<file path="config.mk">
export PLATFORM = asap7
export DESIGN_NAME = instr_fetch
export DESIGN_NICKNAME = d
export VERILOG_FILES = /design/src/rtl/instr_fetch.sv
export SDC_FILE = /design/constraint.sdc
export NUM_CORES = 1
export LEC_CHECK = 0
export ABC_CLOCK_PERIOD_IN_PS = 368
export BUFFER_PORTS_ARGS = -buffer_cell BUFx4_ASAP7_75t_R
export CORE_MARGIN = 0.75
export CORE_UTILIZATION = 48
export CORNER = WC
export CTS_CLUSTER_DIAMETER = 20
export DETAILED_ROUTE_END_ITERATION = 12
export GPL_TIMING_DRIVEN = 0
export MAX_ROUTING_LAYER = M5
export PLACE_DENSITY_LB_ADDON = 0.25
export SLEW_MARGIN = 10
export SYNTH_ARGS = -nofsm -noshare
export SYNTH_HDL_FRONTEND = slang
export SYNTH_SLANG_ARGS = --single-unit
</file>
<file path="constraint.sdc">
# times in ps, capacitances in fF
create_clock -name iClk -period 368 [get_ports iClk]
set_clock_uncertainty 5 [all_clocks]
set_input_delay 55.2 -clock iClk [delete_from_list [all_inputs] [get_ports iClk]]
set_output_delay 55.2 -clock iClk [all_outputs]
set_load 5 [all_outputs]
</file>
<file path="src/rtl/instr_fetch.sv">
// Instruction fetch controller: samples the PC, issues a held read request to
// instruction memory, latches the returned word for decode and pulses the PC
// enable once per completed fetch. A read left outstanding too long raises a
// sticky fault.
//
// state | meaning
// IDLE  | post-reset, captures the first PC on the way into REQ
// REQ   | read outstanding, oMemRead high, address frozen
// HOLD  | instruction held in oIR until decode accepts it
// DRAIN | one dead cycle after a flush so the redirected PC settles
// FAULT | memory never answered; parked until reset
module instr_fetch #(
  parameter int unsigned TIMEOUT = 16,
  parameter int unsigned CNT_W   = 8
) (
  input  logic        iClk,
  input  logic        nRst,
  input  logic [31:0] iPC,
  output logic        oPCEn,
  output logic [31:0] oMemAddr,
  output logic        oMemRead,
  input  logic [31:0] iMemData,
  input  logic        iMemRdy,
  output logic [31:0] oIR,
  output logic [31:0] oIRPC,
  output logic        oValid,
  input  logic        iReady,
  input  logic        iFlush,
  output logic        oFault
);

  typedef enum logic [2:0] {
    IDLE  = 3'd0,
    REQ   = 3'd1,
    HOLD  = 3'd2,
    DRAIN = 3'd3,
    FAULT = 3'd4
  } state_t;

  // A zero TIMEOUT disables the watchdog entirely.
  localparam bit TO_EN = (TIMEOUT != 0);
  localparam logic [CNT_W-1:0] CNT_LAST = CNT_W'((TIMEOUT == 0) ? 0 : TIMEOUT - 1);

  state_t            state_q, state_d;
  logic [31:0]       addr_q, addr_d;
  logic [31:0]       ir_q, ir_d;
  logic [31:0]       irpc_q, irpc_d;
  logic              valid_q, valid_d;
  logic              fault_q, fault_d;
  logic [CNT_W-1:0]  cnt_q, cnt_d;

  // State and datapath registers.
  always_ff @(posedge iClk or negedge nRst) begin
    if (!nRst) begin
      state_q <= IDLE;
      addr_q  <= '0;
      ir_q    <= '0;
      irpc_q  <= '0;
      valid_q <= 1'b0;
      fault_q <= 1'b0;
      cnt_q   <= '0;
    end else begin
      state_q <= state_d;
      addr_q  <= addr_d;
      ir_q    <= ir_d;
      irpc_q  <= irpc_d;
      valid_q <= valid_d;
      fault_q <= fault_d;
      cnt_q   <= cnt_d;
    end
  end

  // Next-state and handshake outputs; flush wins over ready/data in every state.
  always_comb begin
    state_d  = state_q;
    addr_d   = addr_q;
    ir_d     = ir_q;
    irpc_d   = irpc_q;
    valid_d  = valid_q;
    fault_d  = fault_q;
    cnt_d    = cnt_q;
    oPCEn    = 1'b0;
    oMemRead = 1'b0;

    unique case (state_q)
      IDLE: begin
        state_d = REQ;
        addr_d  = iPC;
        cnt_d   = '0;
      end
      REQ: begin
        oMemRead = 1'b1;
        if (iFlush) begin
          state_d = DRAIN;
        end else if (iMemRdy) begin
          ir_d    = iMemData;
          irpc_d  = addr_q;
          valid_d = 1'b1;
          oPCEn   = 1'b1;
          state_d = HOLD;
        end else begin
          cnt_d = cnt_q + CNT_W'(1);
          if (TO_EN && (cnt_q == CNT_LAST)) begin
            state_d = FAULT;
            fault_d = 1'b1;
          end
        end
      end
      HOLD: begin
        if (iFlush) begin
          valid_d = 1'b0;
          state_d = DRAIN;
        end else if (iReady) begin
          // PC already advanced on the fetch edge, so iPC is the next address.
          valid_d = 1'b0;
          state_d = REQ;
          addr_d  = iPC;
          cnt_d   = '0;
        end
      end
      DRAIN: begin
        state_d = REQ;
        addr_d  = iPC;
        cnt_d   = '0;
      end
      FAULT: begin
        state_d = FAULT;
      end
      default: begin
        state_d = IDLE;
      end
    endcase
  end

  assign oMemAddr = addr_q;
  assign oIR      = ir_q;
  assign oIRPC    = irpc_q;
  assign oValid   = valid_q;
  assign oFault   = fault_q;

endmodule

</file>
==> summary.txt, run 1 <==
Outcome
  • Outcome: complete, but fails checks
  • Failing checks: negative setup slack

Global routing
  • GR peak layer: M2
  • Pin count of the biggest net entering global routing: 45
  • Overall routing resource usage: 0.140
  • Routing usage on M2: 0.237
  • Global route overflow: 0
  • Routing usage on M4: 0.0321
  • Number of global-route vias before repair: 5525
  • GR Util M3: 0.222
  • First-pass GRT wire length: between 2000 and 3000 um

Placement
  • DP Area: 99.3 um2
  • Placer congestion estimate: 0.663
  • IO Port Bufs: around 170
  • Post-DP HPWL: between 1000 and 1500 um

Finish
  • Area growth syn-to-layout: 44.6%
  • Share of cells above drive strength 1: 0.466
  • Nets: 892
  • Design area: 107 um2
  • # fillers: 774
  • N_diodes: 0

Timing
  • Fin crit share: 1.26
  • Slew @ Worst Pin: between 100 and 150 ps
  • Post-route setup slack: -97.3 ps
  • Slew margin rel.: 0.566
  • RSZ-0062 raised after global routing: yes
  • Final Hold Viols: 0
  • Final setup viols: 109
  • F_max: approximately 2100 MHz
  • Final Max Slew Viols: 0
  • Setup_tns: -5807 ps
  • Crit path time final: roughly 470 ps

Clocking
  • Clk sinks: 109
  • Worst-skew pair later-pin latency: 99 ps
  • Largest buffer count on any clock path: 2
  • CTS tree: done
  • CTS Buf Count: 9
  • CTS Root Cell: BUFx4
  • Clk slew on worst S/H paths: between 40 and 50 ps
  • H-tree levels: 3

Yosys
  • Syn Area/Cell: 0.147 um2
  • Synth Flop Type: DFFASRHQNx1
  • Sequential area share after synthesis: 0.558
  • Async set or reset register ratio after synthesis: 1.00
  • #FFs+latches synth: approximately 110
  • Synth Warn #: 1
  • Synth top area cells: DFFASRHQNx1 (56%), OA21x2 (9.2%), INVx1 (6.5%), AND2x2 (4.5%), OR3x1 (4.4%)
  • Yosys top cell area share: 0.558
  • Synth Instances: 504
  • Unique cell type count in the Yosys netlist: 30
  • Area leader, netlist: DFFASRHQNx1
  • Synthesized area: 74.1 um2

Die
  • Die footprint: around 190 um2
  • Die Y: around 14 um
  • Core Area: 150 um2
  • Die width: 13.9 um
  • Std-Cell Rows: 45
  • Io pins: approximately 170
  • Initial Utilization: 0.493

Power and ir drop
  • Worst VDD drop: 3890 uV
  • Power consumption: 1.64 mW
  • PwrDens: 15300 nW/um2
  • Leakage: about 1200 nW

Route
  • Final ANT Viol Nets: 0
  • Vias after detailed routing: 5672
  • Wl on M2: 574 um
  • DRT iter0 DRCs: 194
  • First-pass DRT Iterations: 3
  • Routed length on M4: 196 um
  • Total Wirelength: 1670 um
  • M3 WL: 834 um
  • Vias/cell: 6.18
  • Wire per inst: approximately 1.8 um
  • Residual DRC count: 0

Worst setup path
  • CP Cell Sequence: INVx2 -> OR5x1 -> BUFx6f -> INVx8 -> BUFx12f -> BUFx12f -> BUFx12f
  • CP Launch Type: register
  • CP max FO: 2
  • Critical path endpoint category: primary output
  • Slowest-stage cell, CP: DFFASRHQNx1
  • Largest stage delay, worst path: 101 ps
  • Setup CP Type: reg -> out
  • Worst path required time: 308 ps
  • Crit path DAT: 405 ps
  • Most used cell, CP: BUFx12f

Hold path
  • Type of the tightest min-delay check: in -> reg

Job
  • Maxcap violations: 0
final timing paths:
kind / startpoint / endpoint / slack (ps) / cells past startpoint
setup / recovery: state_q[2]$_DFFE_PN0P_ / oPCEn / -97 / 7
hold / removal: iReady / oValid$_DFFE_PN0P_ / 9 / 3
setup reg to reg: state_q[0]$_DFFE_PN0P_ / oMemAddr[19]$_DFFE_PN0P_ / -77 / 8
hold reg to reg: oValid$_DFFE_PN0P_ / oValid$_DFFE_PN0P_ / 79 / 1
max in group asynchronous: nRst / oMemAddr[31]$_DFFE_PN0P_ / 265 / 4
min in group asynchronous: nRst / oMemAddr[4]$_DFFE_PN0P_ / 18 / 4
repair_timing:
action                                 CTS  global route
resized for setup                       70            26
endpoints found under the hold margin   21             0
setup endpoints to repair               99           111
setup buffers                           24             6
gates cloned                             4             0
pin swaps                                8            15
hold buffers                             3             0
state kept, by name (all words and copies together) (netlist names):
signal	count
state_q	3
cnt_q	8
oIR	32
oMemAddr	32
oIRPC	32
oFault	1
oValid	1
critical path, delay by kind of cell (launching register included):
kind / cells / cell delay (ps)
buffers and inverters: 6 / 130
and+or+nand+nor: 1 / 73
DFF: 1 / 101
Yosys cell counts, types with 3 or more instances:
cell,instances
AND2x2,38
AND3x1,4
AND5x1,3
AO21x1,19
AO21x2,16
AO221x1,3
BUFx2,11
BUFx3,11
BUFx6f,6
DFFASRHQNx1,109
INVx1,110
NAND2x1,34
NOR2x1,3
OA211x2,4
OA21x2,67
OAI21x1,3
OR2x2,4
OR3x1,37
OR4x1,6
layer usage:
layer,part of all wire,up-vias
M1,-,2108
M2,0.34,3040
M3,0.50,434
M4,0.12,90
M5,0.039,0
M6,0,0
M7,0,-
stage by stage:
step	utilization	instances	setup WS [ps]	hold WS, ps
3_5_place_dp	0.661	872	-63.6	64.7
5_1_grt	0.712	918	-112	2.83
4_1_cts	0.708	917	-105	4.46
3_3_place_gp	0.656	870	-59.5	79.2
2_1_floorplan	-	612	-3.13	22.0
6_report	0.712	918	-97.3	9.38
cell families after synthesis:
| logic type | after synthesis | share of synthesized area |
|---|---|---|
| buf+inv | 142 | 0.110 |
| other cells | 1 | 0.000591 |
| compound gates | 118 | 0.169 |
| flops | 109 | 0.558 |
| simple gates | 134 | 0.163 |
cells in the final DEF, fill, tap and decap left out, types with 3 or more instances in the layout:
cell type	count
BUFx4	174
DFFASRHQNx1	109
TIEHIx1	109
INVx1	108
OA21x2	67
AND2x2	38
OR3x1	37
NAND2x1	34
BUFx6f	24
BUFx2	18
AO21x1	18
AO21x2	17
BUFx12f	10
BUFx3	8
OR4x1	6
OA211x2	4
OAI21x1	3
NOR2x1	3
OR2x2	3
AND3x1	3
AO221x1	3
area by class of cell:
class / instances / area (um2) / share of cell area
plain buffers: 26 / 3.89 / 0.0364
flip-flops and latches: 109 / 41.3 / 0.386
tie cells: 109 / 4.77 / 0.0445
clock inverters: 5 / 0.919 / 0.00858
repair buffers: 204 / 22.2 / 0.207
clock buffers: 11 / 1.27 / 0.0118
well taps: 90 / 2.62 / 0.0245
inverters: 112 / 5.13 / 0.0479
multi-input cells: 252 / 24.9 / 0.233
where the power goes:
| group | internal [mW] | switching [mW] |
|---|---|---|
| combinational | 0.477 | 0.505 |
| clock | 0.0562 | 0.0925 |
| sequential | 0.455 | 0.0552 |
| total | 0.988 | 0.653 |
No activity file was read; power rests on OpenSTA's default activity.
==> run 2, diff against run 1 <==
--- a/config.mk
+++ b/config.mk
@@ -13,6 +13,7 @@
 export CTS_CLUSTER_DIAMETER = 20
 export DETAILED_ROUTE_END_ITERATION = 12
 export GPL_TIMING_DRIVEN = 0
+export HOLD_SLACK_MARGIN = 10.0
 export MAX_ROUTING_LAYER = M5
 export PLACE_DENSITY_LB_ADDON = 0.25
 export SLEW_MARGIN = 10
==> run 2 against run 1 <==
Against the previous run: sequential share of layout area is 0.87 points lower; non-clock buffer count is 34 higher; first-iteration DRC count is 14% lower; die area stayed put; global-route usage hardly changed; highest routed layer unchanged; core utilization is 1.6 points higher; power is 0.36% higher; setup slack worse by 0.14 ps; register-to-register slack hardly changed; final area is 2.3% higher; clock power hardly changed; the flow still finishes with violations (negative setup slack); via count is 3.3% higher.
==> summary.txt, run 2 (synthesis gave the netlist of run 1 again) <==
Route
  • First-pass DRT Iterations: 4
  • Residual DRC count: 0
  • Vias/cell: ~6
  • Final ANT Viol Nets: 0
  • Routed length on M4: 195 um
  • Wl on M2: ~580 um
  • Total Wirelength: between 1500 and 2000 um
  • Wire per inst: 1.79 um
  • DRT iter0 DRCs: about 170
  • Vias after detailed routing: 5862
  • M3 WL: 860 um

Finish
  • Share of cells above drive strength 1: 0.487
  • Most common cell after layout, fill and taps aside: BUFx4
  • N_diodes: 0
  • # fillers: roughly 730
  • Nets: 926
  • Area growth syn-to-layout: 47.9%
  • Post-Route Utilization: 0.729
  • Register Area: around 41 um2
  • Multi-input logic area: 24.9 um2
  • Most frequent cells in the layout: BUFx4 (174), DFFASRHQNx1 (109), TIEHIx1 (109)

Die
  • Die width: 13.9 um
  • Die Y: 13.9 um
  • Core Area: 150 um2
  • Initial Utilization: 0.493
  • Io pins: around 170
  • Die footprint: 194 um2
  • Std-Cell Rows: 45

Clocking
  • Largest buffer count on any clock path: 2
  • Worst-skew pair later-pin latency: 99 ps
  • CTS tree: done
  • Clk slew on worst S/H paths: between 40 and 50 ps
  • Clk sinks: around 110
  • CTS Root Cell: BUFx4
  • H-tree levels: 3
  • CTS Buf Count: 9

Worst setup path
  • Worst path required time: 308 ps
  • CP max FO: 2
  • Largest stage delay, worst path: 101 ps
  • Slowest-stage cell, CP: DFFASRHQNx1
  • Crit path DAT: between 400 and 500 ps
  • CP delay by family, top: buffers and inverters
  • Critical path buffers and inverters: 6
  • CP Launch Type: register
  • Most used cell, CP: BUFx12f
  • Setup CP Type: reg -> out
  • Critical path endpoint category: primary output
  • CP Cell Sequence: INVx2 -> OR5x1 -> BUFx6f -> INVx8 -> BUFx12f -> BUFx12f -> BUFx12f

Timing
  • Final Max Slew Viols: 0
  • Slew @ Worst Pin: 139 ps
  • F_max: 2150 MHz
  • Fin crit share: 1.26
  • Crit path time final: 465 ps
  • Slew margin rel.: 0.566
  • Final setup viols: 109
  • RSZ-0062 raised after global routing: yes
  • Post-route setup slack: -97.4 ps
  • Final Hold Viols: 0

Job
  • Maxcap violations: 0

Global routing
  • Number of global-route vias before repair: 5531
  • Overall routing resource usage: 0.140
  • Pin count of the biggest net entering global routing: 45
  • Global route overflow: 0
  • First-pass GRT wire length: 2660 um

Hold path
  • Type of the tightest min-delay check: in -> async

Power and ir drop
  • Leakage: 1270 nW
  • Power consumption: 1.65 mW
  • Worst VDD drop: 3900 uV
  • PwrDens: 15000 nW/um2

Outcome
  • Failing checks: negative setup slack
  • Outcome: complete, but fails checks

Placement
  • IO Port Bufs: 168
  • Placer congestion estimate: between 0.6 and 0.7
  • Post-DP HPWL: approximately 1200 um
run 2: changes by cell type in the layout (fill, tap and decap cells not counted), sizes merged:
cell	change
BUF	+34
run 2: path summary, 6_finish.rpt:
| kind | endpoint | slack, ps | depth (start not counted) | from |
|---|---|---|---|---|
| hold reg to reg | oValid$_DFFE_PN0P_ | 79 | 1 | oValid$_DFFE_PN0P_ |
| setup reg to reg | oMemAddr[22]$_DFFE_PN0P_ | -77 | 8 | state_q[0]$_DFFE_PN0P_ |
| min in group iClk | oMemAddr[7]$_DFFE_PN0P_ | 19 | 3 | iPC[7] |
| hold / removal | oMemAddr[4]$_DFFE_PN0P_ | 19 | 4 | nRst |
| setup / recovery | oPCEn | -97 | 7 | state_q[2]$_DFFE_PN0P_ |
| max in group asynchronous | oMemAddr[31]$_DFFE_PN0P_ | 265 | 4 | nRst |
run 2: where the power goes:
| part | internal, mW | leakage (nW) | switching [mW] |
|---|---|---|---|
| registers | 0.455 | 272 | 0.0554 |
| logic | 0.481 | 966 | 0.508 |
| clock network | 0.0562 | 29.6 | 0.0922 |
| total | 0.992 | 1270 | 0.655 |
run 2: routing by layer:
metal | up-vias | share of wire | GRT usage
M7 | - | 0 | -
M6 | 0 | 0 | -
M5 | 0 | 0.039 | 0.0362
M4 | 92 | 0.11 | 0.0321
M3 | 458 | 0.50 | 0.222
M2 | 3136 | 0.34 | 0.237
M1 | 2176 | - | -
run 2: worst reg2reg max path, stage delays in order (launching register included):
cell and delay (ps):
DFFASRHQNx1 104, BUFx3 38, BUFx6f 26, BUFx12f 26, OA211x2 62, BUFx6f 35, NOR2x2 46, BUFx6f 45
OA21x2 32
run 2: cell type report:
type	instances	area share
Tie cell	109	0.0435
Timing Repair Buffer	238	0.225
Inverter	112	0.0469
Clock inverter	5	0.00839
Multi-Input combinational cell	252	0.228
Clock buffer	11	0.0116
Buffer	26	0.0355
Sequential cell	109	0.377
Tap cell	90	0.0240
run 2: repair_timing:
item	4_1_cts	5_1_grt
gates resized for setup	70	26
setup buffers	24	6
pin swaps	8	15
setup endpoints to repair	99	111
hold buffers	4	33
gates cloned	4	0
hold endpoints to repair	47	33
run 2: stage by stage:
step	cell area [um2]	setup WS [ps]	setup TNS (ps)	cells	hold slack, ps
CTS	106	-105	-6417	918	10.2
finish	110	-97.4	-5880	952	18.8
detailed placement	99.3	-63.6	-3069	872	64.7
floorplan	78.8	-3.13	-89.0	612	22.0
global placement	98.5	-59.5	-2543	870	79.2
global route	110	-112	-6580	952	12.1
==> run 3, diff against run 2 <==
--- a/config.mk
+++ b/config.mk
@@ -16,6 +16,7 @@
 export HOLD_SLACK_MARGIN = 10.0
 export MAX_ROUTING_LAYER = M5
 export PLACE_DENSITY_LB_ADDON = 0.25
+export RECOVER_POWER = 100
 export SLEW_MARGIN = 10
 export SYNTH_ARGS = -nofsm -noshare
 export SYNTH_HDL_FRONTEND = slang
==> run 3 against run 2 <==
Against the previous run: the flow still finishes with violations (negative setup slack); cell count is the same; combinational power is essentially flat; first-iteration DRC count is the same; sequential power is essentially flat; final area shrank 0.60%; core utilization shrank 0.44 points; die area is the same; routed wire length is essentially flat; via count is essentially flat; non-clock buffer count is the same; global-route usage is the same; largest cell class unchanged.
==> summary.txt, run 3 (synthesis gave the netlist of run 1 again) <==
Global routing
  • Pin count of the biggest net entering global routing: between 40 and 50
  • Number of global-route vias before repair: 5531
  • First-pass GRT wire length: 2660 um
  • Overall routing resource usage: 0.140
  • Global route overflow: 0

Timing
  • RSZ-0062 raised after global routing: yes
  • Slew @ Worst Pin: 304 ps
  • Slew margin rel.: 0.0488
  • F_max: 2150 MHz
  • Crit path time final: 465 ps
  • Fin crit share: 1.26
  • Final setup viols: 109
  • Final Hold Viols: 0
  • Final Max Slew Viols: 0
  • Post-route setup slack: -97.4 ps
  • Hold Slack: between 15 and 20 ps

Clocking
  • CTS Root Cell: BUFx4
  • Clk slew on worst S/H paths: 49 ps
  • H-tree levels: 3
  • Worst-skew pair later-pin latency: ~99 ps
  • CTS tree: done
  • Largest buffer count on any clock path: 2
  • CTS Buf Count: 9
  • Clk sinks: between 100 and 150

Worst setup path
  • CP max FO: 2
  • Critical path endpoint category: primary output
  • Worst path required time: about 310 ps
  • Setup CP Type: reg -> out
  • Crit path DAT: approximately 410 ps
  • CP Launch Type: register

Route
  • First-pass DRT Iterations: 4
  • DRT iter0 DRCs: 166
  • Residual DRC count: 0
  • Vias/cell: 6.16
  • Wire per inst: 1.79 um
  • Vias after detailed routing: 5863
  • Total Wirelength: 1710 um
  • Final ANT Viol Nets: 0

Finish
  • N_diodes: 0
  • Share of cells above drive strength 1: 0.487
  • Final non-filler cell total: 952
  • # fillers: 742
  • Post-Route Utilization: 0.725
  • Area growth syn-to-layout: 47.0%
  • Most frequent cells in the layout: BUFx4 (174), DFFASRHQNx1 (109), TIEHIx1 (109)
  • Most common cell after layout, fill and taps aside: BUFx4
  • Nets: 926

Die
  • Die footprint: 194 um2
  • Core Area: around 150 um2
  • Io pins: 169
  • Die Y: 13.9 um
  • Die width: around 14 um
  • Initial Utilization: 0.493
  • Std-Cell Rows: 45

Power and ir drop
  • PwrDens: 15100 nW/um2
  • Leakage: 1250 nW
  • Worst VDD drop: around 3900 uV

Placement
  • Placed Cells: 872
  • Placer congestion estimate: 0.663
  • Post-DP HPWL: 1250 um
  • IO Port Bufs: 168

Job
  • Maxcap violations: 0

Outcome
  • Outcome: complete, but fails checks
  • Failing checks: negative setup slack

Hold path
  • Type of the tightest min-delay check: in -> reg
## run 3: cell types whose count changed in the layout (fill, tap and decap cells not counted)
cell / before / now
BUFx16f: 1 / 0
BUFx2: 52 / 55
BUFx24: 1 / 0
BUFx5: 1 / 0
## run 3: per-stage QoR
stage	power, mW	setup slack [ps]	cell area (um2)	setup TNS, ps
after floorplan	1.13	-3.13	78.8	-89.0
after global routing	1.70	-112	109	-6580
after detailed placement	1.42	-63.6	99.3	-3069
after global placement	1.41	-59.5	98.5	-2543
after CTS	1.63	-105	106	-6417
final	1.65	-97.4	109	-5875
## run 3: worst paths after layout
check / from / to / slack, ps / cells after the start
setup / recovery: state_q[2]$_DFFE_PN0P_ / oPCEn / -97 / 7
hold / removal: iPC[7] / oMemAddr[7]$_DFFE_PN0P_ / 19 / 3
setup reg to reg: state_q[0]$_DFFE_PN0P_ / oMemAddr[22]$_DFFE_PN0P_ / -77 / 8
hold reg to reg: oValid$_DFFE_PN0P_ / oValid$_DFFE_PN0P_ / 79 / 1
max in group asynchronous: nRst / oIRPC[22]$_DFFE_PN0P_ / 193 / 4
min in group asynchronous: nRst / oMemAddr[0]$_DFFE_PN0P_ / 45 / 4
## run 3: routing by layer
layer	GRT usage	vias to the layer above	wire length, um
M1	-	2176	-
M2	0.237	3142	586
M3	0.222	453	860
M4	0.0321	92	193
M5	0.0362	0	66
M6	-	0	0
M7	-	-	0
## run 3: timing repair
action	CTS	global route
pin swaps	8	15
endpoints found under the hold margin	47	33
hold buffers	4	33
resized for setup	70	26
setup buffers	24	6
gates cloned	4	0
endpoints found under the setup margin	99	111
## run 3: report_power, final
group | leakage, nW | switching, mW | internal (mW)
Sequential | 272 | 0.0554 | 0.455
Clock | 29.6 | 0.0921 | 0.0562
Combinational | 950 | 0.508 | 0.479
Total | 1250 | 0.655 | 0.990
## run 3: critical path, stage by stage, from the launching register on
cell and delay, ps:
DFFASRHQNx1 101, INVx2 17, OR5x1 73, BUFx6f 37, INVx8 11, BUFx12f 21, BUFx12f 21, BUFx12f 23
## run 3: layout make-up
| type | count | area, um2 | area share |
|---|---|---|---|
| Clock buffer | 11 | 1.27 | 0.0117 |
| Multi-Input combinational cell | 252 | 24.9 | 0.229 |
| Buffer | 26 | 3.89 | 0.0358 |
| Tie cell | 109 | 4.77 | 0.0438 |
| Inverter | 112 | 5.13 | 0.0471 |
| Sequential cell | 109 | 41.3 | 0.380 |
| Tap cell | 90 | 2.62 | 0.0241 |
| Clock inverter | 5 | 0.919 | 0.00844 |
| Timing Repair Buffer | 238 | 24.0 | 0.221 |
